<file path="config.mk">
export PLATFORM = asap7
export DESIGN_NAME = muldiv_unit
export DESIGN_NICKNAME = d
export VERILOG_FILES = /design/src/rtl/muldiv_unit.sv
export SDC_FILE = /design/constraint.sdc
export NUM_CORES = 1
export LEC_CHECK = 0
export ABC_AREA = 1
export BUFFER_PORTS_ARGS = -buffer_cell BUFx2_ASAP7_75t_R
export CAP_MARGIN = 20
export CORE_MARGIN = 1
export CORE_UTILIZATION = 50
export CORNER = WC
export DETAILED_ROUTE_END_ITERATION = 16
export GPL_ROUTABILITY_DRIVEN = 0
export PLACE_DENSITY = 0.69
export SYNTH_ARGS = -nofsm -noshare
export SYNTH_HDL_FRONTEND = slang
export SYNTH_SLANG_ARGS = --single-unit
export TNS_END_PERCENT = 5
</file>
<file path="constraint.sdc">
# times in ps, capacitances in fF
create_clock -name clk -period 1730 [get_ports clk]
set_clock_uncertainty 20 [all_clocks]
set_input_delay 86.5 -clock clk [delete_from_list [all_inputs] [get_ports clk]]
set_output_delay 86.5 -clock clk [all_outputs]
set_load 1 [all_outputs]
</file>
<file path="src/rtl/muldiv_unit.sv">
// muldiv_unit: radix-2 iterative MULT/MULTU/DIV/DIVU unit owning the HI/LO register pair
module muldiv_unit #(
  parameter int WIDTH = 32,
  parameter int CNT_W = 6
) (
  input  logic             clk,
  input  logic             rst_n,
  input  logic             start,
  input  logic [1:0]       op,
  input  logic [WIDTH-1:0] op_a,
  input  logic [WIDTH-1:0] op_b,
  input  logic             mthi,
  input  logic             mtlo,
  output logic             busy,
  output logic             done,
  output logic             div_zero,
  output logic [WIDTH-1:0] hi,
  output logic [WIDTH-1:0] lo
);
  typedef enum logic [1:0] {IDLE, RUN, FIX} state_t;
  state_t state;
  logic [CNT_W-1:0] cnt;
  logic is_div, neg_p, neg_a, dz, sgn;
  logic [WIDTH-1:0] m, a_abs, b_abs, q, r;
  logic [WIDTH:0] msum, shifted, diff;
  logic [2*WIDTH-1:0] acc, acc_next, prod;
  // acc holds {partial, multiplier} for multiply and {remainder, dividend/quotient} for divide
  always_comb begin
    sgn = ~op[0];
    a_abs = (sgn && op_a[WIDTH-1]) ? -op_a : op_a;
    b_abs = (sgn && op_b[WIDTH-1]) ? -op_b : op_b;
    msum = {1'b0, acc[2*WIDTH-1:WIDTH]} + (acc[0] ? {1'b0, m} : '0);
    shifted = {acc[2*WIDTH-1:WIDTH], acc[WIDTH-1]};
    diff = shifted - {1'b0, m};
    acc_next = !is_div ? {msum, acc[WIDTH-1:1]}
             : diff[WIDTH] ? {shifted[WIDTH-1:0], acc[WIDTH-2:0], 1'b0}
             : {diff[WIDTH-1:0], acc[WIDTH-2:0], 1'b1};
    prod = neg_p ? -acc : acc;
    q = acc[WIDTH-1:0];
    r = acc[2*WIDTH-1:WIDTH];
  end
  always_ff @(posedge clk) begin
    if (!rst_n) begin
      state <= IDLE;
      cnt <= '0;
      is_div <= 1'b0;
      neg_p <= 1'b0;
      neg_a <= 1'b0;
      dz <= 1'b0;
      m <= '0;
      acc <= '0;
      busy <= 1'b0;
      done <= 1'b0;
      div_zero <= 1'b0;
      hi <= '0;
      lo <= '0;
    end else begin
      done <= 1'b0;
      div_zero <= 1'b0;
      case (state)
        IDLE: begin
          if (mthi) hi <= op_a;
          if (mtlo) lo <= op_a;
          if (start) begin
            state <= RUN;
            busy <= 1'b1;
            cnt <= '0;
            is_div <= op[1];
            neg_p <= sgn & (op_a[WIDTH-1] ^ op_b[WIDTH-1]);
            neg_a <= sgn & op_a[WIDTH-1];
            dz <= op[1] && op_b == '0;
            m <= op[1] ? b_abs : a_abs;
            acc <= {{WIDTH{1'b0}}, op[1] ? a_abs : b_abs};
          end
        end
        RUN: begin
          acc <= acc_next;
          cnt <= cnt + 1'b1;
          if (cnt == CNT_W'(WIDTH - 1)) state <= FIX;
        end
        FIX: begin
          state <= IDLE;
          busy <= 1'b0;
          done <= 1'b1;
          div_zero <= dz;
          // a zero divisor leaves the dividend magnitude as remainder, so re-signing restores raw op_a
          hi <= is_div ? (neg_a ? -r : r) : prod[2*WIDTH-1:WIDTH];
          lo <= is_div ? (dz ? '1 : neg_p ? -q : q) : prod[WIDTH-1:0];
        end
        default: state <= IDLE;
      endcase
    end
  end
endmodule
</file>
# --- After elaboration in Yosys (flattened, before gate mapping) ---
# Cells that the tools add are included.
classes:
  addsub: 8
  n_mul: 0
  div_mod_pow: 0
  order_cmp: 0
  n_eq_ne: 7
  n_shift: 0
  muxes: 27
  bitwise: 4
  n_reduce_logical: 14
op_table:
  columns: ["op", "n"]
  rows:
  - ["32-bit 2-to-1 mux", 12]
  - ["64-bit 2-to-1 mux", 4]
  - ["32-bit negation", 4]
  - ["32-bit case mux with 2 select lines", 2]
  - ["64-bit case mux with 2 select lines", 1]
  - ["64-bit negation", 1]
  - ["32-bit by 32-bit adder with 33-bit output", 1]
  - ["33-bit by 32-bit subtractor with 33-bit output", 1]
  - ["32-bit zero test", 1]
  - ["2-bit AND reduction", 7]
  - ["6-bit case mux with 2 select lines", 1]
  - ["2-bit inequality test (second input constant)", 4]
  - ["6-bit by 1-bit adder with 6-bit output (second input constant)", 1]
  - ["6-bit by 5-bit == test with 1-bit output (second input constant)", 1]
  - ["6-bit 2-to-1 mux", 1]
  - ["2-bit 2-to-1 mux", 2]
  - ["2-bit case mux with 2 select lines", 1]
  - ["2-bit nonzero test", 2]
  - ["1-bit logical AND", 3]
  - ["1-bit AND", 2]
  - ["2-bit by 1-bit == test with 1-bit output (second input constant)", 1]
  - ["2-bit == test (second input constant)", 1]
  - ["2-bit zero test", 1]
  - ["1-bit 2-to-1 mux", 2]
  - ["other kinds (3)", 3]
totals:
  register_bits: 175
  latch_bits: 0
  ram_bits: 0
  rom_bits: 0
  in_bits: 71
  wordCells: 73
  mem_count: 0

# --- Depth between registers and ports, before layout ---
# Gate-level depths: netlist (run 1).
logic_depth:
  depth_word: 6
  mapped_depth: 16

# --- Worst setup path after synthesis (run 1) ---
# No wires, ideal clock.
synth_path:
  path_kind: "register -> register"
  from: "reg acc[31]"
  to: "reg acc[58]"
  arrival_ps: 587.7
  t_required_ps: 1680.1
  path_slack_ps: 1092.5
  stages_incl_launch_ff: 15
  period_less_slack_ps: 637.5
  cell_sequence: "DFFHQNx1 -> INVx1 -> NOR2x1 -> FAx1 -> OAI21x1 -> AOI21x1 -> NAND2x1 -> AOI21x1 -> OAI21x1 -> NAND3x1 -> NAND2x2 -> BUFx6f -> NAND3x1 -> AOI21x1 -> OAI21x1"
synth_between:
  elab_chain_cells: 4
synth_lines:
  columns: ["item", "line_no", "text"]
  rows:
  - ["start: declaration", "26", "logic [2*WIDTH-1:0] acc, acc_next, prod;"]
  - ["start signal: assignment", "73", "acc <= {{WIDTH{1'b0}}, op[1] ? a_abs : b_abs};"]
  - ["start signal: assignment", "77", "acc <= acc_next;"]
  - ["33-bit by 32-bit subtractor with 33-bit output", "34", "diff = shifted - {1'b0, m};"]
  - ["64-bit 2-to-1 mux", "36", ": diff[WIDTH] ? {shifted[WIDTH-1:0], acc[WIDTH-2:0], 1'b0}"]
  - ["64-bit 2-to-1 mux", "35", "acc_next = !is_div ? {msum, acc[WIDTH-1:1]}"]
  - ["64-bit case mux with 2 select lines", "60", "case (state)"]
# No other way between the ends.
# A chain may end at the register's enable or synchronous reset.

# --- Worst setup path in the final report (run 1) ---
layout_path:
  from: "reg acc[0]"
  to: "reg acc[59]"
layout_between:
  elab_chain_cells: 4
layout_lines:
  columns: ["item", "line_no", "text"]
  rows:
  - ["32-bit 2-to-1 mux", "32", "msum = {1'b0, acc[2*WIDTH-1:WIDTH]} + (acc[0] ? {1'b0, m} : '0);"]
  - ["32-bit by 32-bit adder with 33-bit output", "32", null]
  - ["64-bit 2-to-1 mux", "35", null]
  - ["64-bit case mux with 2 select lines", "60", null]
# No other way between the ends.

==> results by stage, run 1 <==
Outcome:
- The run finished with clean final reports.

Logic synthesis:
- The mapped netlist covers 317 µm².
- The number of instances in the synthesized netlist is 2993.
- The sequential area share after synthesis is 0.161.
- The average cell area after synthesis is 0.106 µm².
- For this run, the number of Yosys warnings is 1.
- The total nets after synthesis is 3066.
- The flop and latch count out of synthesis is 175.
- The number of different library cells used by synthesis comes to 40.

Power:
- The part of the total power dissipated in combinational logic is 0.454.
- The internal portion of the total power is 241 µW.
- VDD sags by at most 0.769 mV.
- The leakage power summed over all cells is 4070 nW.
- Of the total power, the share spent switching nets is 0.408.
- The switching power of the nets is 169 µW.
- The share of total power dissipated in sequential elements is 0.278.
- Of the total power, the clock network draws 0.268.
- The power per cell area is 1250 mW/mm².
- After layout, the design draws a total of 414 µW.

Floorplan:
- The die width is 27.2 µm.
- The starting utilization of the core area is 0.502.
- The core outline area is 632 µm².
- The floorplan die area is 740 µm².
- The die span in y is 27.2 µm.
- The boundary pin count is 138.
- The number of standard-cell rows in the floorplan is 93.

Route:
- The final routed wirelength across all metal layers is 9660 µm.
- The number of nets with antenna violations after routing is 0.
- The DRC violation count after routing is 0.
- Dividing the detail-routed via count by the number of cells gives 8.23.
- Dividing the detail-routed wire length by the instance count gives 2.97 µm.
- For this block, the initial DRC count from the detailed router was 594.
- For this block, the via count after detailed routing is 26700.
- The first detailed-routing pass took 4 iterations.

Timing:
- Adding up every negative setup slack in the final design gives 0 ps.
- For the pin with the worst max-slew slack, the measured transition is 276 ps.
- Headroom to the max-slew limit came out at 0.137.
- The maximum clock frequency is 1.18 GHz.
- The final critical-path required period is 850 ps.
- The total of endpoints with negative setup slack in the final report is 0.
- The setup slack of the critical path after layout is 880 ps.
- Setup repair after global routing left no endpoint under its margin.
- On the final layout, the worst hold slack is 13.7 ps.
- Dividing the final minimum period by the clock period gives 0.491.
- The final hold violation count came to 0.
- The number of max-slew violations in the final report came to 0.

Placed design:
- Once detailed placement completed, the half-perimeter wirelength came to 8000 µm.
- The post-placement worst setup slack is 904 ps.
- The number of port buffers is 137.

Critical path:
- On the critical path, the stage with the largest delay is an instance of DFFHQNx3_ASAP7_75t_R.
- The highest fanout seen on the critical path is 22.
- The startpoint kind of the worst setup timing path is a flip-flop.
- Traced cell by cell, the critical path runs through INVx1 -> BUFx2 -> NAND2x1 -> FAx1 -> NAND2x1 -> AOI21x1 -> NAND3x1 -> NAND2x1 -> NAND2x1 -> NAND2x1 -> NAND2x1 -> AOI21x1 -> AOI21x1 -> OAI21x1.
- The data required time of the worst path is 1800 ps.
- The arrival time at the worst endpoint is 920 ps.
- The delay of the slowest cell on the worst path is 179 ps.
- The worst register-to-register path has a setup slack of 880 ps.
- The startpoint-to-endpoint class of the critical path is flip-flop to flip-flop.
- The cell with the most instances on the worst path is NAND2x1_ASAP7_75t_R.
- The endpoint of the worst-slack reg-to-reg timing path is acc[59].
- The nature of the critical path endpoint is a flip-flop.
- The start of the worst register-to-register path is acc[0].
- The dominant delay contributor by cell family on the critical path is simple AND/OR/NAND/NOR gates.
- The critical path contains buffers and inverters numbering 2 combined.
- Measured in cells, the most critical reg-to-reg path has a length of 14.

Global routing:
- In the global route stage, overall resource usage came out at 0.155.
- Global routing finished with a remaining overflow of 0.
- The first global-routing pass estimated 13900 µm of wire.
- Entering global routing, the biggest net connects 45 pins.
- The number of global-route vias before repair came to 23500.

Clocking:
- TritonCTS built the clock tree.
- Counting the buffers created by CTS gives 17.
- The clock passes through at most 2 buffers.
- The number of gates resized after CTS was 0.
- After clock tree synthesis, the setup repair step added 0 buffers.
- Clock-pin slew was measured on the worst setup and hold paths at 23 ps.
- CTS placed an instance of BUFx8_ASAP7_75t_R at the clock tree root.
- For the worst-skew pair, the clock arrives at the later sink with an insertion delay of 124 ps.
- Counting every sink on the clock net gives 175.
- In this run the number of H-tree levels came out at 4.
- The number of hold buffers added after CTS is 3.

Min path:
- The endpoint of the worst hold path is m[30].
- The source of the worst hold timing path is op_b[30].
- The count of cells along the worst hold path is 5.
- The path class of the tightest hold or removal check is primary input to flip-flop.

Cells and area:
- The number of antenna diodes in the final layout is 0.
- For this run, the post-layout net count is 3076.
- The synthesis-to-finish area growth is 4.53%.
- The share of cells above drive strength 1 is 0.222.
- The number of filler instances in the final layout is 3360.

Job:
- Max-cap violations in this run came to 0.
[logic make-up after synthesis]
| family | after synthesis | synth area share |
|---|---|---|
| AND/OR/NAND/NOR | 1049 | 0.304 |
| XOR/XNOR | 173 | 0.0876 |
| buffers and inverters | 589 | 0.102 |
| flip-flops | 175 | 0.161 |
| AO/OA/AOI/OAI | 1005 | 0.345 |
| adder cells (fa/ha/maj) | 2 | 0.00129 |
[area by class of cell]
class	count	area [µm²]	share of cell area
multi-input combinational	2229	234	0.705
sequential	175	51.1	0.154
inverter	415	18.5	0.0557
timing repair buffer	165	12.1	0.0366
tap	233	6.79	0.0205
clock buffer	19	5.82	0.0175
clock inverter	13	3.47	0.0105
[state kept, by name, indices dropped and copies added (netlist names)]
register,count
lo,32
m,32
div_zero,1
busy,1
done,1
cnt,6
acc,64
is_div,1
hi,32
neg_a,1
dz,1
state,2
neg_p,1
[cells in the mapped netlist (all sizes together)]
| master | number | area share |
|---|---|---|
| AO21 | 272 | 0.075 |
| INV | 415 | 0.058 |
| OA211 | 7 | 0.0026 |
| AND4 | 28 | 0.0090 |
| OAI22 | 11 | 0.0051 |
| AND5 | 4 | 0.0015 |
| NOR2 | 359 | 0.10 |
| AOI221 | 5 | 0.0032 |
| AO31 | 1 | 0.00073 |
| BUF | 174 | 0.044 |
| AO32 | 29 | 0.011 |
| XOR2 | 145 | 0.073 |
| AND3 | 86 | 0.024 |
| OAI21 | 258 | 0.095 |
| AOI21 | 223 | 0.082 |
| OR5 | 2 | 0.00073 |
| OR4 | 3 | 0.00096 |
| DFFHQN | 175 | 0.16 |
| XNOR2 | 28 | 0.014 |
| OR2 | 6 | 0.0017 |
| NAND3 | 31 | 0.016 |
| FA | 2 | 0.0013 |
| NAND2 | 370 | 0.10 |
| AND2 | 109 | 0.030 |
| OR3 | 38 | 0.010 |
| AOI22 | 9 | 0.0041 |
| NOR3 | 13 | 0.0066 |
| AOI211 | 8 | 0.0044 |
| OA21 | 142 | 0.046 |
| AO22 | 39 | 0.016 |
| OA22 | 1 | 0.00046 |
[per-layer routing]
metal | vias up | global-route usage | wire [µm]
M1 | 9809 | - | -
M2 | 14400 | 0.343 | 3260
M3 | 2156 | 0.309 | 4620
M4 | 310 | 0.0529 | 1300
M5 | 18 | 0.0498 | 446
M6 | 2 | 0.000757 | 13
M7 | - | 0.00144 | 10
[tightest hold or removal path: stages]
cell,delay (ps)
BUFx2_ASAP7_75t_R,27
OAI21x1_ASAP7_75t_R,15
NAND2x1_ASAP7_75t_R,14
AOI22x1_ASAP7_75t_R,17
AOI21x1_ASAP7_75t_R,14
[how the worst max path moves through the flow]
stage | endpoint | cells after the start | startpoint | slack [ps]
floorplan | acc[58] | 14 | acc[31] | 1092
detailed placement | acc[61] | 14 | acc[31] | 904
CTS | acc[59] | 14 | acc[0] | 903
global placement | acc[61] | 14 | acc[31] | 913
global route | acc[59] | 14 | acc[0] | 850
finish | acc[59] | 14 | acc[0] | 880
[through the flow]
step / cell area [µm²] / util / instances
6_report: 332 / 0.525 / 3249
3_5_place_dp: 322 / 0.510 / 3214
2_1_floorplan: 317 / - / 2993
5_1_grt: 332 / 0.525 / 3249
4_1_cts: 332 / 0.525 / 3249
3_3_place_gp: 322 / 0.510 / 3214
[power by group through the flow]
| stage | Combinational [mW] | Sequential (mW) | Clock [mW] |
|---|---|---|---|
| after floorplan | 0.164 | 0.110 | 0 |
| after global placement | 0.184 | 0.118 | 0 |
| after detailed placement | 0.184 | 0.118 | 0 |
| after CTS | 0.185 | 0.115 | 0.111 |
| after global routing | 0.194 | 0.115 | 0.115 |
| final | 0.188 | 0.115 | 0.111 |
[placed cells by master (no fill, tap or decap), drive strengths merged]
master / netlist / routed
AND2: 109 / 109
AND3: 86 / 86
AND4: 28 / 28
AND5: 4 / 4
AO21: 272 / 272
AO22: 39 / 39
AO31: 1 / 1
AO32: 29 / 29
AOI21: 223 / 223
AOI211: 8 / 8
AOI22: 9 / 9
AOI221: 5 / 5
BUF: 174 / 184
CKINVDC: 0 / 9
DFFHQN: 175 / 175
FA: 2 / 2
INV: 415 / 419
NAND2: 370 / 370
NAND3: 31 / 31
NOR2: 359 / 359
NOR3: 13 / 13
OA21: 142 / 142
OA211: 7 / 7
OA22: 1 / 1
OAI21: 258 / 258
OAI22: 11 / 11
OR2: 6 / 6
OR3: 38 / 38
OR4: 3 / 3
OR5: 2 / 2
XNOR2: 28 / 28
XOR2: 145 / 145
Power figures use the tool's default switching activity.
==> inputs of run 2 (changes only) <==
PLACE_DENSITY = 0.72   (was 0.69)
clock period = 740 ps   (was 1730 ps; I/O delays follow)
==> run 2 against run 1 <==
  * Combinational power increased by 140%
  * Cell count increased by 4.1%
  * Clock power increased by 140%
  * Register-to-register slack got worse by 830 ps
  * Non-clock buffer count increased by 132
  * Clock-buffer cell count unchanged
  * Via count increased by 3.1%
  * Setup slack got worse by 830 ps
  * Global-route usage decreased by 0.056 points
  * Sequential share of layout area decreased by 0.46 points
  * Sequential power increased by 130%
==> results by stage, run 2 (same netlist as run 1, synthesis figures left out) <==
Outcome:
- The flow ran to the end, and the final reports show no timing, DRC or antenna violations.

Critical path:
- Data on the critical path is required at its endpoint by 812 ps.
- The startpoint-to-endpoint class of the critical path is flip-flop to flip-flop.
- The worst setup path is captured at a flip-flop.
- The worst register-to-register path begins at acc[0].
- The startpoint kind of the worst setup timing path is a flip-flop.
- The arrival time at the worst endpoint is 756 ps.
- Along the worst path, the maximum fanout reaches 24.
- Tracing the worst setup path back leads to its startpoint at acc[0].
- The number of cells on the worst reg-to-reg path is 14.

Timing:
- Dividing the final minimum period by the clock period gives 0.925.
- The clock period could shrink to 685 ps.
- The number of max-slew violations in the final report is 0.
- The maximum clock frequency is 1.46 GHz.
- In the final timing run, aggregate negative setup slack is 0 ps.
- The max-slew headroom at the worst pin is 0.202.
- The worst hold margin is 2.45 ps.
- Setup repair after global routing left no endpoint under its margin.
- Setup violations remaining at the end of the flow were counted as 0.
- The worst path meets setup with 55.3 ps of slack.
- The measured slew at the worst slew-check pin is 255 ps.
- The final hold violation count is 0.

Route:
- The detailed router finished its first iteration with 584 violations.
- The final routed wirelength across all metal layers is 9640 µm.
- The number of nets with antenna violations after routing is 0.
- The count of vias placed by the detailed router is 27600.
- The DRC violation count after routing is 0.
- Before antenna repair, the detailed router went through 6 iterations.
- The routed design uses 1360 µm of M4 wire.
- The routed length per instance is 2.85 µm.
- The M2 layer wirelength in the final routing is 3220 µm.
- In the detailed route, the total length drawn on M3 is 4610 µm.
- Using the TritonRoute via totals, the vias-per-cell ratio works out to 8.16.

Power:
- The power per cell area is 2870 mW/mm².
- Of the total power, the share spent switching nets is 0.403.
- Across the VDD grid, the largest voltage drop is 1.63 mV.
- The sequential share of power is 0.265.
- Of the total power, combinational logic draws 0.462.
- For this design the total switching power over the nets is 396 µW.
- The leakage power summed over all cells is 4260 nW.
- The share of power burned in the clock network is 0.273.
- Internal power comes to 581 µW.

Clocking:
- The maximum buffer depth of the clock tree is 2.
- In this run the number of H-tree levels came out at 4.
- After clock tree synthesis, the clock-pin slew on the worst setup and hold paths is 22 ps.
- The tree built by TritonCTS fans out to 175 sinks.
- Once the clock tree was built, the resizer swapped 0 gates to a different size.
- The TritonCTS clock tree is built.
- The clock latency at the later pin of the worst-skew pair is 124 ps.
- Clock tree synthesis inserted a total of 17 buffers.
- The number of post-CTS setup repair buffers is 0.
- The number of hold buffers added after CTS was 57.
- The root buffer cell chosen for the clock tree is BUFx8_ASAP7_75t_R.

Global routing:
- The first global-routing pass estimated 13900 µm of wire.
- The number of global-route vias before repair is 24300.
- Global routing finished with a remaining overflow of 0.
- Entering global routing, the biggest net connects 57 pins.
- The overall track demand over capacity in global routing is 0.154.

Cells and area:
- The register name with the most flops is acc.
- The repair_antennas step left the layout with diodes totalling 0.
- At the end of the flow the core is filled with cells to 0.541.
- In the final layout, the share of cells above drive strength 1 is 0.255.
- In the layout the commonest cells are 395 x INVx1_ASAP7_75t_R, 364 x NAND2x1_ASAP7_75t_R, 352 x NOR2x1_ASAP7_75t_R.
- The number of flip-flops in the largest register is 64.
- The synthesis-to-finish area growth is 7.73%.
- The post-route cell area is 342 µm².
- The net count of the finished layout is 3208.
- Leaving out fill and tap cells, the most frequent cell in the layout is INVx1_ASAP7_75t_R.
- Counting the fill cells in the layout gives 3293.

Floorplan:
- The boundary pin count is 138.
- The floorplan die area is 740 µm².
- The number of standard-cell rows in the floorplan is 93.
- The die width is 27.2 µm.
- The starting utilization of the core area is 0.502.
- The core outline area is 632 µm².
- The die span in y is 27.2 µm.

Min path:
- The source of the worst hold timing path is op_b[29].
- The worst hold path was traced through 6 stages.
- The type of the worst min-delay path is primary input to flip-flop.

Placed design:
- The half-perimeter wire length after placement is 7970 µm.
- The placed instances occupy a cell area of 328 µm².
- During placement, the flow inserted port buffers numbering 137.
- The post-placement worst setup slack is 70.9 ps.

Job:
- Across the run, the number of max-cap violations was 0.
## run 2: cell count changes in the layout (fill, tap and decap cells not counted), sizes merged
cell	change
BUF	+132
INV	+1
CKINVDC	-1
## run 2: per-layer routing
layer  global-route usage  part of all wire  up-vias
M1                      -                 -    10100
M2                  0.348              0.33    14800
M3                  0.307              0.48     2378
M4                 0.0489              0.14      310
M5                 0.0487             0.046        8
M6               0.000168           0.00093        2
M7               0.000682           0.00052        -
## run 2: path summary, 6_finish.rpt
kind | to | slack (ps)
worst max-delay path | acc[59] | 55
worst max register to register | acc[59] | 55
worst min register to register | lo[16] | 85
worst min-delay path | m[29] | 2
## run 2: cell type report
type                    count  area [µm²]  area share
multi-input cells        2229         234       0.684
flip-flops and latches    175        51.1       0.149
repair buffers            297        22.2      0.0648
inverters                 415        18.5      0.0541
well taps                 233        6.79      0.0199
clock buffers              19        6.18      0.0181
clock inverters            13        3.21     0.00938
## run 2: worst max-delay path, cell delays in order (launching register included)
cell                  delay (ps)
DFFHQNx3_ASAP7_75t_R         134
INVx1_ASAP7_75t_R             28
BUFx3_ASAP7_75t_R             64
NAND2x1_ASAP7_75t_R           34
FAx1_ASAP7_75t_R              68
NAND2x1_ASAP7_75t_R           28
AOI21x1_ASAP7_75t_R           39
NAND3x1_ASAP7_75t_R           30
NAND2x1_ASAP7_75t_R           45
NAND2x1_ASAP7_75t_R           40
NAND2x1_ASAP7_75t_R           31
NAND2x1_ASAP7_75t_R           18
AOI21x1_ASAP7_75t_R           24
AOI21x1_ASAP7_75t_R           27
OAI21x1_ASAP7_75t_R           20
## run 2: power groups by stage
| stage | clock, mW | combinational (mW) | sequential (mW) |
|---|---|---|---|
| after floorplan | 0 | 0.379 | 0.258 |
| after global placement | 0 | 0.437 | 0.266 |
| after detailed placement | 0 | 0.440 | 0.266 |
| after CTS | 0.267 | 0.446 | 0.259 |
| after global routing | 0.277 | 0.466 | 0.260 |
| final | 0.268 | 0.454 | 0.260 |
## run 2: metrics by stage
step / total power [mW] / std cells
2_1_floorplan: 0.637 / 2993
3_3_place_gp: 0.703 / 3291
3_5_place_dp: 0.706 / 3291
4_1_cts: 0.973 / 3380
5_1_grt: 1.00 / 3381
6_report: 0.982 / 3381
==> inputs of run 3 (changes only) <==
RECOVER_POWER = 50   (was not set)
TNS_END_PERCENT = not set   (was 5)
==> run 3 against run 2 <==
  * The flow now finishes with violations (max-slew violations)
  * Core utilization about the same
  * Global-route usage unchanged
  * Fmax decreased by 0.69%
  * Flip-flop and latch count unchanged
  * Combinational power about the same
  * Register-to-register slack got worse by 5 ps
  * Cell count unchanged
  * Sequential share of layout area about the same
  * Clock-buffer cell count unchanged
  * Wire length about the same
  * Total power about the same
  * Critical path type unchanged
  * Critical endpoint is now lo[31]
  * Largest cell class unchanged
==> results by stage, run 3 (same netlist as run 1, synthesis figures left out) <==
Floorplan:
- The floorplan step defined a core boundary enclosing 632 µm².
- The starting utilization of the core area is 0.502.
- The floorplan die area is 740 µm².
- The die width is 27.2 µm.
- The boundary pin count is 138.
- The number of standard-cell rows in the floorplan is 93.
- The die span in y is 27.2 µm.

Route:
- In this run, the number of DRC markers left after iteration 0 of detailed routing was 587.
- The mean number of vias per cell is 8.13.
- The DRC violation count after routing is 0.
- The final layout contains routed wiring with a total length of 9640 µm.
- The number of nets with antenna violations after routing is 0.
- The pre-antenna-repair detailed-routing pass consisted of 6 iterations.
- The routed length per instance is 2.85 µm.
- The routed layout has 27500 vias.

Cells and area:
- Leaving out fill and tap cells, the most frequent cells in the layout are 398 x INVx1_ASAP7_75t_R, 364 x NAND2x1_ASAP7_75t_R, 352 x NOR2x1_ASAP7_75t_R.
- In the final layout, the share of cells above drive strength 1 is 0.253.
- The synthesis-to-finish area growth is 7.68%.
- 0 antenna diodes ended up in the layout.
- The number of flip-flops in the largest register is 64.
- Ranked by flip-flop count, first place goes to acc.
- The net count reported at finish is 3208.
- The library cell used most frequently in the layout, excluding fill and tap cells, is INVx1_ASAP7_75t_R.

Critical path:
- STA classifies the critical path startpoint as a flip-flop.
- Setup slack on the worst reg-to-reg path comes out at 51 ps.
- Data arrives at the worst endpoint at 781 ps.
- The data required time of the worst path is 832 ps.
- The worst setup path is of the flip-flop to flip-flop kind.
- The worst setup path is captured at a flip-flop.
- In this run the worst path has a maximum fanout of 52.

Global routing:
- The pin count of the biggest net entering global routing is 57.
- The overall track demand over capacity in global routing is 0.154.
- The number of global-route vias before repair came to 24300.
- The overflow left after global routing is 0.
- The first global-routing pass estimated 13900 µm of wire.

Clocking:
- Post-CTS timing repair inserted 0 buffers for setup.
- The clock slew at the register clock pins of the worst setup and hold paths is 23 ps.
- The sink count of the clock tree is 175.
- Post-CTS repair changed the size of 0 cells.
- In this run the clock root is driven by a BUFx8_ASAP7_75t_R.
- The clock tree synthesis step divided the H-tree into 4 levels.
- The clock latency at the later pin of the worst-skew pair is 123 ps.
- The number of clock buffers added by TritonCTS is 17.
- The TritonCTS clock tree is built.
- The clock passes through at most 2 buffers.

Power:
- In this run the static leakage power is 4260 nW.
- The design draws 983 µW.
- The worst vdd rail ir drop is 1.62 mV.
- The power per cell area is 2880 mW/mm².

Timing:
- For the final routed database, the setup TNS stands at 0 ps.
- In the finished design, the share of the clock period the worst path needs comes to 0.932.
- The measured slew at the worst slew-check pin is 466 ps.
- Derived from the worst setup path, the maximum achievable clock frequency is 1.45 GHz.
- The final critical-path required period is 689 ps.
- The final hold violation count is 0.
- The number of max-slew violations in the final report is 131.
- Setup repair after global routing left no endpoint under its margin.
- Setup violations remaining at the end of the flow were counted as 0.
- The max-slew headroom at the worst pin is -0.456.

Outcome:
- The checks that failed: max-slew violations.
- The run finished, with violations left.

Job:
- Across the run, the number of max-cap violations was 0.

Placed design:
- Buffers placed on the I/O ports in this run total 137.
- After legalization and detailed placement, the total HPWL measured 7970 µm.

Min path:
- The type of the worst min-delay path is primary input to flip-flop.
## run 3: cell types whose count changed in the layout (fill, tap and decap cells not counted)
cell                delta
AO21x1_ASAP7_75t_R     +1
AO21x2_ASAP7_75t_R     -1
BUFx2_ASAP7_75t_R      +3
BUFx3_ASAP7_75t_R      -1
BUFx5_ASAP7_75t_R      -2
INVx1_ASAP7_75t_R      +3
INVx2_ASAP7_75t_R      -3
## run 3: path summary, 6_finish.rpt
kind,from,endpoint,depth (start not counted)
worst min register to register,lo[16],lo[16],2
worst min-delay path,op_b[29],m[29],6
worst max register to register,is_div,lo[31],6
worst max-delay path,is_div,lo[31],6
## run 3: power breakdown
group | internal, mW | leakage [nW] | switching, mW
Combinational | 0.188 | 3620 | 0.263
Sequential | 0.240 | 473 | 0.0194
Clock | 0.154 | 164 | 0.113
## run 3: timing repair
action / in CTS / in global routing
endpoints found under the setup margin: 0 / 0
hold endpoints to repair: 90 / 1
hold buffers: 57 / 1
## run 3: critical path, cell delays in order, from the launching register on
cell and delay, ps:
DFFHQNx3_ASAP7_75t_R 136, BUFx2_ASAP7_75t_R 185, NOR2x1_ASAP7_75t_R 68, INVx1_ASAP7_75t_R 127
OAI21x1_ASAP7_75t_R 43, AO21x1_ASAP7_75t_R 43, AO22x1_ASAP7_75t_R 43
## run 3: cell type report
class                      count  area [µm²]
clock buffer                  19        6.18
clock inverter                13        3.21
fill                        3300         290
inverter                     415        18.4
multi-input combinational   2229         234
sequential                   175        51.1
tap                          233        6.79
timing repair buffer         297        22.1
## run 3: per-stage QoR
stage,instance area [µm²],hold WS (ps),util,cells,setup slack (ps)
after global placement,328,76.8,0.520,3291,80.7
after detailed placement,328,77.1,0.520,3291,70.9
after global routing,342,0.725,0.541,3381,34.6
after floorplan,317,44.7,-,2993,102
final,342,2.83,0.541,3381,50.5
after CTS,342,0.512,0.541,3380,63.9
## run 3: per-layer routing
metal	part of all wire	GRT usage	wire (µm)
M2	0.33	0.348	3220
M3	0.48	0.307	4600
M4	0.14	0.0489	1370
M5	0.045	0.0487	436
M6	0.00083	0.000168	8
M7	0.00052	0.000682	5
